===== src/rtl/ram_stream_reader_pkg.sv =====
// Shared RAM geometry defaults and the burst reader state encoding.
// Pure declarations; no logic, no latency, no flow control.
package ram_stream_reader_pkg;

   localparam int DATAWIDTH_DEF = 8;
   localparam int ADDRWIDTH_DEF = 10;

   typedef enum logic [1:0] {
      IDLE  = 2'd0,
      READ  = 2'd1,
      DRAIN = 2'd2
   } rd_state_t;

endpackage


===== src/rtl/skid_fifo2.sv =====
// Two-entry FIFO of {last, data}; registered output, push-to-valid latency 1 cycle.
// Push and pop may coincide; a push into a full FIFO without a pop is dropped (caller must not do that).
module skid_fifo2 #(
   parameter int DATAWIDTH = 8
) (
   input  logic                 core_clk,
   input  logic                 arst_n,
   input  logic                 wr_vld,
   input  logic [DATAWIDTH-1:0] wr_dat,
   input  logic                 wr_last,
   input  logic                 rd_rdy,
   output logic                 rd_vld,
   output logic [DATAWIDTH-1:0] rd_dat,
   output logic                 rd_last,
   output logic [1:0]           count
);

   logic [1:0][DATAWIDTH:0] mem_q;
   logic                    wr_ptr_q;
   logic                    rd_ptr_q;
   logic [1:0]              cnt_q;
   logic                    push;
   logic                    pop;

   assign rd_vld  = (cnt_q != 2'd0);
   assign pop     = rd_vld & rd_rdy;
   assign push    = wr_vld & ((cnt_q != 2'd2) | pop);
   assign rd_dat  = mem_q[rd_ptr_q][DATAWIDTH-1:0];
   assign rd_last = mem_q[rd_ptr_q][DATAWIDTH];
   assign count   = cnt_q;

   always_ff @(posedge core_clk or negedge arst_n) begin
      if (!arst_n) begin
         mem_q    <= '0;
         wr_ptr_q <= 1'b0;
         rd_ptr_q <= 1'b0;
         cnt_q    <= 2'd0;
      end else begin
         if (push) begin
            mem_q[wr_ptr_q] <= {wr_last, wr_dat};
            wr_ptr_q        <= ~wr_ptr_q;
         end
         if (pop) begin
            rd_ptr_q <= ~rd_ptr_q;
         end
         cnt_q <= cnt_q + 2'(push) - 2'(pop);
      end
   end

endmodule


===== src/rtl/ram_stream_reader.sv =====
// Reads Len_i consecutive RAM words (address wraps) into a valid/ready stream; first Valid_o 2 cycles after Start_i.
// Issue is throttled so in-flight reads plus buffered words never exceed 2; stalls hold Data_o/Last_o.
module ram_stream_reader
   import ram_stream_reader_pkg::*;
#(
   parameter int DATAWIDTH = DATAWIDTH_DEF,
   parameter int ADDRWIDTH = ADDRWIDTH_DEF
) (
   input  logic                 Clk_i,
   input  logic                 RstN_i,
   input  logic                 Start_i,
   input  logic [ADDRWIDTH-1:0] BaseAddr_i,
   input  logic [ADDRWIDTH:0]   Len_i,
   output logic                 RAM_REn_o,
   output logic [ADDRWIDTH-1:0] RAM_Addr_o,
   input  logic [DATAWIDTH-1:0] RAM_Data_i,
   output logic [DATAWIDTH-1:0] Data_o,
   output logic                 Valid_o,
   input  logic                 Ready_i,
   output logic                 Last_o,
   output logic                 Busy_o,
   output logic                 Done_o
);

   localparam logic [ADDRWIDTH-1:0] ADDR_ONE = {{(ADDRWIDTH-1){1'b0}}, 1'b1};
   localparam logic [ADDRWIDTH:0]   CNT_ONE  = {{ADDRWIDTH{1'b0}}, 1'b1};

   rd_state_t              state_q, state_d;
   logic [ADDRWIDTH-1:0]   addr_q;
   logic [ADDRWIDTH-1:0]   addr_out_q;
   logic [ADDRWIDTH:0]     issue_cnt_q;
   logic [ADDRWIDTH:0]     ret_cnt_q;
   logic                   inflight_q;
   logic                   done_q;

   logic                   issue;
   logic                   done_d;
   logic                   start_ok;
   logic                   start_zero;
   logic                   pop;
   logic                   last_hs;
   logic [1:0]             occ_nxt;
   logic                   fifo_vld;
   logic                   fifo_last;
   logic [DATAWIDTH-1:0]   fifo_dat;
   logic [1:0]             fifo_cnt;

   assign start_ok   = (state_q == IDLE) && Start_i && (Len_i != '0);
   assign start_zero = (state_q == IDLE) && Start_i && (Len_i == '0);
   assign pop        = fifo_vld & Ready_i;
   assign last_hs    = pop & fifo_last;
   // Counting the word leaving this cycle keeps one read per cycle flowing under Ready_i=1.
   assign occ_nxt    = fifo_cnt + 2'(inflight_q) - 2'(pop);

   always_comb begin
      state_d = state_q;
      issue   = 1'b0;
      done_d  = 1'b0;
      unique case (state_q)
         IDLE: begin
            done_d = start_zero;
            if (start_ok) begin
               state_d = READ;
            end
         end
         READ: begin
            issue = (issue_cnt_q != '0) && (occ_nxt < 2'd2);
            if (issue && (issue_cnt_q == CNT_ONE)) begin
               state_d = DRAIN;
            end
         end
         DRAIN: begin
            if (last_hs) begin
               state_d = IDLE;
               done_d  = 1'b1;
            end
         end
         default: state_d = IDLE;
      endcase
   end

   always_ff @(posedge Clk_i or negedge RstN_i) begin
      if (!RstN_i) begin
         state_q     <= IDLE;
         addr_q      <= '0;
         addr_out_q  <= '0;
         issue_cnt_q <= '0;
         ret_cnt_q   <= '0;
         inflight_q  <= 1'b0;
         done_q      <= 1'b0;
      end else begin
         state_q    <= state_d;
         inflight_q <= issue;
         done_q     <= done_d;
         if (start_ok) begin
            addr_q      <= BaseAddr_i;
            issue_cnt_q <= Len_i;
            ret_cnt_q   <= Len_i;
         end else begin
            if (issue) begin
               addr_q      <= addr_q + ADDR_ONE;
               addr_out_q  <= addr_q;
               issue_cnt_q <= issue_cnt_q - CNT_ONE;
            end
            if (inflight_q) begin
               ret_cnt_q <= ret_cnt_q - CNT_ONE;
            end
         end
      end
   end

   // Read data is only accepted for reads issued since the last reset.
   skid_fifo2 #(
      .DATAWIDTH (DATAWIDTH)
   ) u_fifo (
      .core_clk (Clk_i),
      .arst_n   (RstN_i),
      .wr_vld   (inflight_q),
      .wr_dat   (RAM_Data_i),
      .wr_last  (ret_cnt_q == CNT_ONE),
      .rd_rdy   (Ready_i),
      .rd_vld   (fifo_vld),
      .rd_dat   (fifo_dat),
      .rd_last  (fifo_last),
      .count    (fifo_cnt)
   );

   assign RAM_REn_o  = issue;
   assign RAM_Addr_o = issue ? addr_q : addr_out_q;
   assign Valid_o    = fifo_vld;
   assign Data_o     = fifo_dat;
   assign Last_o     = fifo_vld & fifo_last;
   assign Busy_o     = (state_q != IDLE);
   assign Done_o     = done_q;

endmodule


===== config.mk =====
export PLATFORM = asap7
export DESIGN_NAME = ram_stream_reader
export DESIGN_NICKNAME = d
export VERILOG_FILES = /design/src/rtl/ram_stream_reader_pkg.sv /design/src/rtl/skid_fifo2.sv /design/src/rtl/ram_stream_reader.sv
export SDC_FILE = /design/constraint.sdc
export NUM_CORES = 1
export LEC_CHECK = 0
export BUFFER_PORTS_ARGS = -buffer_cell BUFx4_ASAP7_75t_R
export CAP_MARGIN = 0
export CORE_MARGIN = 1
export CORE_UTILIZATION = 30
export CORNER = BC
export CTS_BUF_LIST = BUFx16f_ASAP7_75t_R
export DETAILED_ROUTE_END_ITERATION = 16
export GPL_ROUTABILITY_DRIVEN = 0
export MAX_ROUTING_LAYER = M5
export PLACE_DENSITY = 0.54
export SLEW_MARGIN = 20
export SYNTH_ARGS = -nofsm -noshare
export SYNTH_HDL_FRONTEND = slang
export SYNTH_HIERARCHICAL = 1
export SYNTH_MINIMUM_KEEP_SIZE = 0
export SYNTH_SLANG_ARGS = --single-unit

===== constraint.sdc =====
# times in ps, capacitances in fF
create_clock -name Clk_i -period 380 [get_ports Clk_i]
set_input_delay 76 -clock Clk_i [delete_from_list [all_inputs] [get_ports Clk_i]]
set_output_delay 76 -clock Clk_i [all_outputs]
set_load 3 [all_outputs]

==> results of run 1 <==
## through the flow
stage	worst slack (ps)	cells	utilization, %
after global placement	24.34	608	35.82
after CTS	6.961	624	37.55
final	14.32	625	37.60
after global routing	3.416	625	37.60
after detailed placement	22.35	608	35.82
after floorplan	50.80	462	-
## path summary, 6_finish.rpt
check / start / to / depth (start not counted)
setup reg to reg: u_fifo/count[1]$_DFF_PN0_ / issue_cnt_q[6]$_DFFE_PN0P_ / 9
hold reg to reg: addr_out_q[2]$_DFFE_PN0N_ / addr_out_q[2]$_DFFE_PN0N_ / 1
min in group asynchronous: RstN_i / addr_out_q[3]$_DFFE_PN0N_ / 1
setup / recovery: u_fifo/count[1]$_DFF_PN0_ / RAM_Addr_o[1] / 9
max in group asynchronous: RstN_i / u_fifo/mem_q[0]$_DFFE_PN0P_ / 1
hold / removal: addr_out_q[2]$_DFFE_PN0N_ / addr_out_q[2]$_DFFE_PN0N_ / 1
## report_power, final
group | leakage (µW) | switching (µW) | internal [µW]
Sequential | 0.00762 | 1.46 | 185
Combinational | 0.0349 | 17.1 | 13.0
Clock | 0.00320 | 126 | 221
Total | 0.0457 | 144 | 419
## layout by cell type, fill, tap and decap left out, types with 9 or more instances in the layout
cell type,synthesis,routed
AND2x2,25,25
AND3x1,29,29
AO21x1,23,23
AOI21x1,17,17
BUFx16f,0,9
BUFx4,0,55
DFFASRHQNx1,68,68
INVx1,35,37
NAND2x1,33,33
NOR2x1,12,12
OA21x2,35,35
OR3x1,11,11
TIEHIx1,2,68
## cell families (layout without fill, tap and decap cells)
family          count (synthesis)  count (layout)  synth area share [%]
buf+inv                        54             115                 6.594
simple gates                  147             147                 23.85
flops                          68              68                 43.83
compound gates                112             112                 21.99
xor+xnor                       13              13                 3.594
other cells                     2              68                0.1487
## area by class of cell
type / count / share of cell area [%]
multi-input combinational: 272 / 40.31
sequential: 68 / 35.74
timing repair buffer: 61 / 8.672
tap: 102 / 4.124
tie: 68 / 4.124
clock buffer: 9 / 4.002
inverter: 38 / 2.426
clock inverter: 7 / 0.6064
## critical path, delay by kind of cell, from the launching register on
kind | cells | cell delay (ps)
buffers and inverters | 2 | 48
flip-flops | 1 | 48
AND/OR/NAND/NOR | 6 | 145
AO/OA/AOI/OAI | 1 | 7
## layer usage
layer | vias to the layer above | GRT usage [%] | part of all wire (%)
M7 | - | - | 0
M6 | 0 | - | 0
M5 | 0 | 1.774 | 3.2
M4 | 43 | 1.860 | 6.5
M3 | 178 | 10.34 | 46
M2 | 2367 | 13.73 | 44
M1 | 1548 | - | -
## registers in the layout, summed over array words and instances (netlist names)
register         count
state_q              2
u_fifo/count         2
ret_cnt_q           11
u_fifo/rd_ptr_q      1
u_fifo/mem_q        18
Done_o               1
u_fifo/wr_ptr_q      1
addr_q              10
issue_cnt_q         11
inflight_q           1
addr_out_q          10
## timing repair
| item | 4_1_cts | 5_1_grt |
|---|---|---|
| setup buffers | 0 | 1 |
| setup endpoints to repair | 0 | 5 |
| gates resized for setup | 0 | 0 |
==> results.md, run 1 <==
- Yosys top cell by area: DFFASRHQNx1
- Final instance area: 72.13 µm²
- Max-cap viol count: 0
- Critical-path top delay cell: DFFASRHQNx1
- RSZ-0062 raised after global routing: no
- Max FO, Critical Path: 16
- Status: finished clean
- Insertion delay to the later sink of the worst-skew pair: 37 ps
- GRT overflow: 0
- CTS root buffer: BUFx16f
- Max-slew violations: 0
- DR vias/cell: 6.618
- Post-synth ARST share: 100.0%
- CTS sink count: 68
- Ys Warns: 33
- Finish-stage setup viols: 0
- R2R setup slack: 102 ps
- Synth Register Bits: 68
- DIE HEIGHT: 16.00 µm
- DRC errors left: 0
- Fin crit period: 365.7 ps
- CP cell instances: NAND2x1, AND2x4, OR3x2, AND3x2, OR4x2, INVx2, AND2x2, AOI21x1, BUFx4
- Critical path required time: 304 ps
- Top-area cell type share of the netlist area: 43.83%
- Sequential area share after synthesis: 43.83%
- Final count of hold timing violations: 0
- CTS H-Tree Depth: 3
- Synthesis-to-finish area growth: 22.63%
- Worst hold path class: reg -> reg
- M3 Routed Length: 543 µm
- Vias in the first global route: 3809
- HPWL after DPL: 843.8 µm
- Die ar.: 256.0 µm²
- Cell variety after synth: 46
- Part of the cycle the worst path needs: 96.23%
- Row cnt: 51
- M2 wire length: 520 µm
- Initial core utilization: 30.66%
- Slew @ Worst Pin: 164.8 ps
- Clock skew: 3.059 ps
- GRT Overall Usage: 7.333%
- Leakage: 0.04574 µW
- CTS tree: built
- DRT iter0 DRCs: 117
- Total power: 563.4 µW
- Power density cells: 7811 nW/µm²
- I/O Pins: 56
- Clock Tree Buf Depth: 2
- CP peak stage delay: 48 ps
- Die Span X: 16.00 µm
- WHS: 41.32 ps
- Drt first pass iters: 4
- WL/cell: 1.888 µm
- Core area: 191.8 µm²
- Arr. time, crit path: 290 ps
- PortBufs: 55
- Top-count cell post-synth: DFFASRHQNx1
- Primary FF master, synth: DFFASRHQNx1
- Diodes inserted: 0
- Setup TNS: 0 ps
- Via count: 4136
- Commonest cells post-synth: DFFASRHQNx1 (68), INVx1 (35), OA21x2 (35)
- Proportion of layout cells with a drive suffix above 1: 35.56%
- WS Path Type: reg -> out
- Area contributors post-synth: DFFASRHQNx1 (44%), OA21x2 (6.1%), NAND2x1 (4.9%)
- Setup crit start kind: flop
- Clock transition at path regs: 9 ps
- Fmax: 2.735 GHz
- Global-route wire length before repair: 1887 µm
- Mean area per synthesized cell: 0.1485 µm²
- Area occupied by multi-input gates: 29.07 µm²
- Post-Synthesis Cell Area: 58.82 µm²
- Seq. cell area: 25.78 µm²
- Post-DP Area: 68.72 µm²
- CTS Hold Bufs: 0
- Worst slew margin: 48.51%
- Clock buffer count from CTS: 9
- Fin nets: 551
- Antenna Nets Post-Route: 0
- Maximum VDD drop: 0.002907 V
- Pin count of the biggest net entering global routing: 69
- M4 routed WL: 77 µm
- Cells after Synth: 396
- Worst Setup End Kind: primary output
- Fillers: 943
- Routed wire length: 1180 µm
(Power assumes the default switching activity.)
==> run 2, diff against run 1 <==
--- a/config.mk
+++ b/config.mk
@@ -15,6 +15,7 @@
 export GPL_ROUTABILITY_DRIVEN = 0
 export MAX_ROUTING_LAYER = M5
 export PLACE_DENSITY = 0.54
+export RECOVER_POWER = 100
 export SLEW_MARGIN = 20
 export SYNTH_ARGS = -nofsm -noshare
 export SYNTH_HDL_FRONTEND = slang
==> constraint.sdc (replaced) <==
# times in ps, capacitances in fF
create_clock -name Clk_i -period 340 [get_ports Clk_i]
set_input_delay 68 -clock Clk_i [delete_from_list [all_inputs] [get_ports Clk_i]]
set_output_delay 68 -clock Clk_i [all_outputs]
set_load 3 [all_outputs]
==> run 2 against run 1 <==
Compared with the run above:
- sequential power rose by 12%
- critical path depth rose by 1
- critical path type unchanged
- design area rose by 3.5%
- global-route usage rose by 0.12 points
==> results.md, run 2 (same netlist as run 1, synthesis figures left out) <==
- Initial core utilization: 30.66% (unchanged)
- Worst Setup End Kind: primary output
- Finish-stage setup viols: 0 (unchanged)
- M2 wire length: 540 µm (+3.8%)
- Clock buffer count from CTS: 9 (unchanged)
- Cell family with most CP delay: simple AND/OR/NAND/NOR gates
- Die Span X: 16.00 µm (unchanged)
- CP peak stage delay: 44 ps (-5 ps)
- I/O Pins: 56 (unchanged)
- GRT Overall Usage: 7.452% (+0.12 points)
- M4 routed WL: 69 µm (-10%)
- Setup ws final: 3.227 ps (-11.09 ps)
- Core area: 191.8 µm² (unchanged)
- Worst Path Buf+Inv: 6 (+4)
- Fin crit period: 336.8 ps
- Synthesis-to-finish area growth: 26.97%
- Commonest non-fill, non-tap cells in the layout: DFFASRHQNx1 (68), TIEHIx1 (68), BUFx4 (44)
- Max-cap viol count: 0 (unchanged)
- GRT overflow: 0 (unchanged)
- RSZ-0062 raised after global routing: yes
- M4 Use GR: 1.482% (-0.38 points)
- M3 Routed Length: 567 µm (+4.4%)
- Global-route wire length before repair: 1914 µm (+1.4%)
- Row cnt: 51 (unchanged)
- PortBufs: 55 (unchanged)
- Clock transition at path regs: 9 ps (about the same)
- Worst hold path class: reg -> reg
- HPWL after DPL: 862.9 µm (+2.3%)
- DRT iter0 DRCs: 204 (+74%)
- Grt peak-use layer: M2
- Die ar.: 256.0 µm² (unchanged)
- Largest register FFs: 18 (unchanged)
- Setup TNS: 0 ps (unchanged)
- Part of the cycle the worst path needs: 99.05%
- CTS H-Tree Depth: 3 (unchanged)
- DRC errors left: 0 (unchanged)
- CTS sink count: 68 (unchanged)
- WS Path Type: reg -> out
- Non-Filler Instances: 643 (+2.9%)
- Final core utilization: 38.93% (+1.3 points)
- Proportion of layout cells with a drive suffix above 1: 38.45% (+2.9 points)
- Drt first pass iters: 4 (unchanged)
- Place WS: 9.648 ps (-12.70 ps)
- Antenna Nets Post-Route: 0 (unchanged)
- Leakage: 0.05007 µW (+9.5%)
- CP cell instances: BUFx3, INVx5, INVx3, OR3x2, AND3x4, OR4x2, BUFx6f, BUFx12f, AOI21x1, BUFx4f
- Fin nets: 569 (+3.3%)
- Via count: 4202 (+1.6%)
- Max-slew violations: 0 (unchanged)
- Global-route M2 utilization: 14.28% (+0.56 points)
- Seq. cell area: 25.78 µm² (unchanged)
- Area occupied by multi-input gates: 29.34 µm² (+0.90%)
- Top reg by flops: u_fifo/mem_q
- Slew @ Worst Pin: 258.3 ps (+93.54 ps)
- Maximum VDD drop: 0.003146 V (+8.2%)
- Critical-path top delay cell: DFFASRHQNx1
- M3 Use GR: 10.30% (-0.035 points)
- Arr. time, crit path: 269 ps (-21 ps)
- Fmax: 2.969 GHz
- Pin count of the biggest net entering global routing: 69 (unchanged)
- Placed insts: 613 (+0.82%)
- Final count of hold timing violations: 0 (unchanged)
- CTS root buffer: BUFx16f
- Critical path required time: 272 ps (-32 ps)
- WL/cell: 1.888 µm (about the same)
- Status: finished clean
- Largest regs: u_fifo/mem_q: 18 flops, issue_cnt_q: 11 flops, ret_cnt_q: 11 flops
- Insertion delay to the later sink of the worst-skew pair: 38 ps (about the same)
- DIE HEIGHT: 16.00 µm (unchanged)
- Worst slew margin: 19.28% (-29 points)
- Max FO, Critical Path: 7 (-9)
- Clock skew: 3.736 ps (+0.6764 ps)
- Setup crit start kind: flop
- Fillers: 969 (+2.8%)
- Diodes inserted: 0 (unchanged)
- Clock Tree Buf Depth: 2 (unchanged)
- Routed wire length: 1214 µm (+2.9%)
- CTS tree: built
- Power density cells: 8571 nW/µm² (+9.7%)
- DR vias/cell: 6.535 (-1.2%)
- Vias in the first global route: 3797 (-0.32%)
## run 2: final cells by class
cell class,instances,area share (%)
tie cells,68,3.983
clock inverters,7,0.6833
repair buffers,79,11.25
well taps,102,3.983
multi-input cells,272,39.28
clock buffers,9,3.866
flip-flops and latches,68,34.52
inverters,38,2.440
## run 2: repair_timing
item | 4_1_cts | 5_1_grt
resized for setup | 8 | 22
pin swaps | 2 | 8
setup buffers | 4 | 9
cloned | 1 | 0
hold buffers | 0 | 0
setup endpoints to repair | 11 | 11
## run 2: path summary, 6_finish.rpt
kind	cells past startpoint	start	to	slack, ps
max	10	u_fifo/count[0]$_DFF_PN0_	RAM_Addr_o[2]	3
min reg2reg	1	addr_out_q[2]$_DFFE_PN0N_	addr_out_q[2]$_DFFE_PN0N_	41
max in group asynchronous	1	RstN_i	u_fifo/mem_q[3]$_DFFE_PN0P_	210
min	1	addr_out_q[2]$_DFFE_PN0N_	addr_out_q[2]$_DFFE_PN0N_	41
min in group asynchronous	1	RstN_i	addr_out_q[3]$_DFFE_PN0N_	65
max reg2reg	11	u_fifo/count[0]$_DFF_PN0_	addr_q[5]$_DFFE_PN0P_	75
## run 2: power by group
| group | internal, µW | switching [µW] | total, µW |
|---|---|---|---|
| clock network | 250 | 148 | 397 |
| registers | 207 | 1.67 | 209 |
| logic | 14.7 | 19.3 | 34.0 |
| total | 471 | 169 | 640 |
## run 2: worst register-to-register path: stages (launching register included)
cell         delay, ps
DFFASRHQNx1         44
BUFx3               20
INVx5                6
INVx3                5
OR3x2               26
AND3x4              22
OR4x2               40
BUFx6f              24
BUFx12f             18
BUFx3               15
AO21x1              16
OA211x2             25
## run 2: metrics by stage
| step | total power (µW) | instance area, µm² | hold WS, ps |
|---|---|---|---|
| final | 640.1 | 74.68 | 41.44 |
| after global routing | 656.4 | 74.68 | 42.48 |
| after CTS | 644.8 | 73.25 | 41.60 |
| after detailed placement | 246.0 | 69.15 | 41.40 |
| after global placement | 245.9 | 69.15 | 41.12 |
| after floorplan | 223.3 | 61.70 | 39.90 |
## run 2: routing by layer
metal	vias to the layer above	part of all wire (%)
M1	1583	-
M2	2376	44
M3	198	47
M4	45	5.7
M5	0	3.0
M6	0	0
M7	-	0
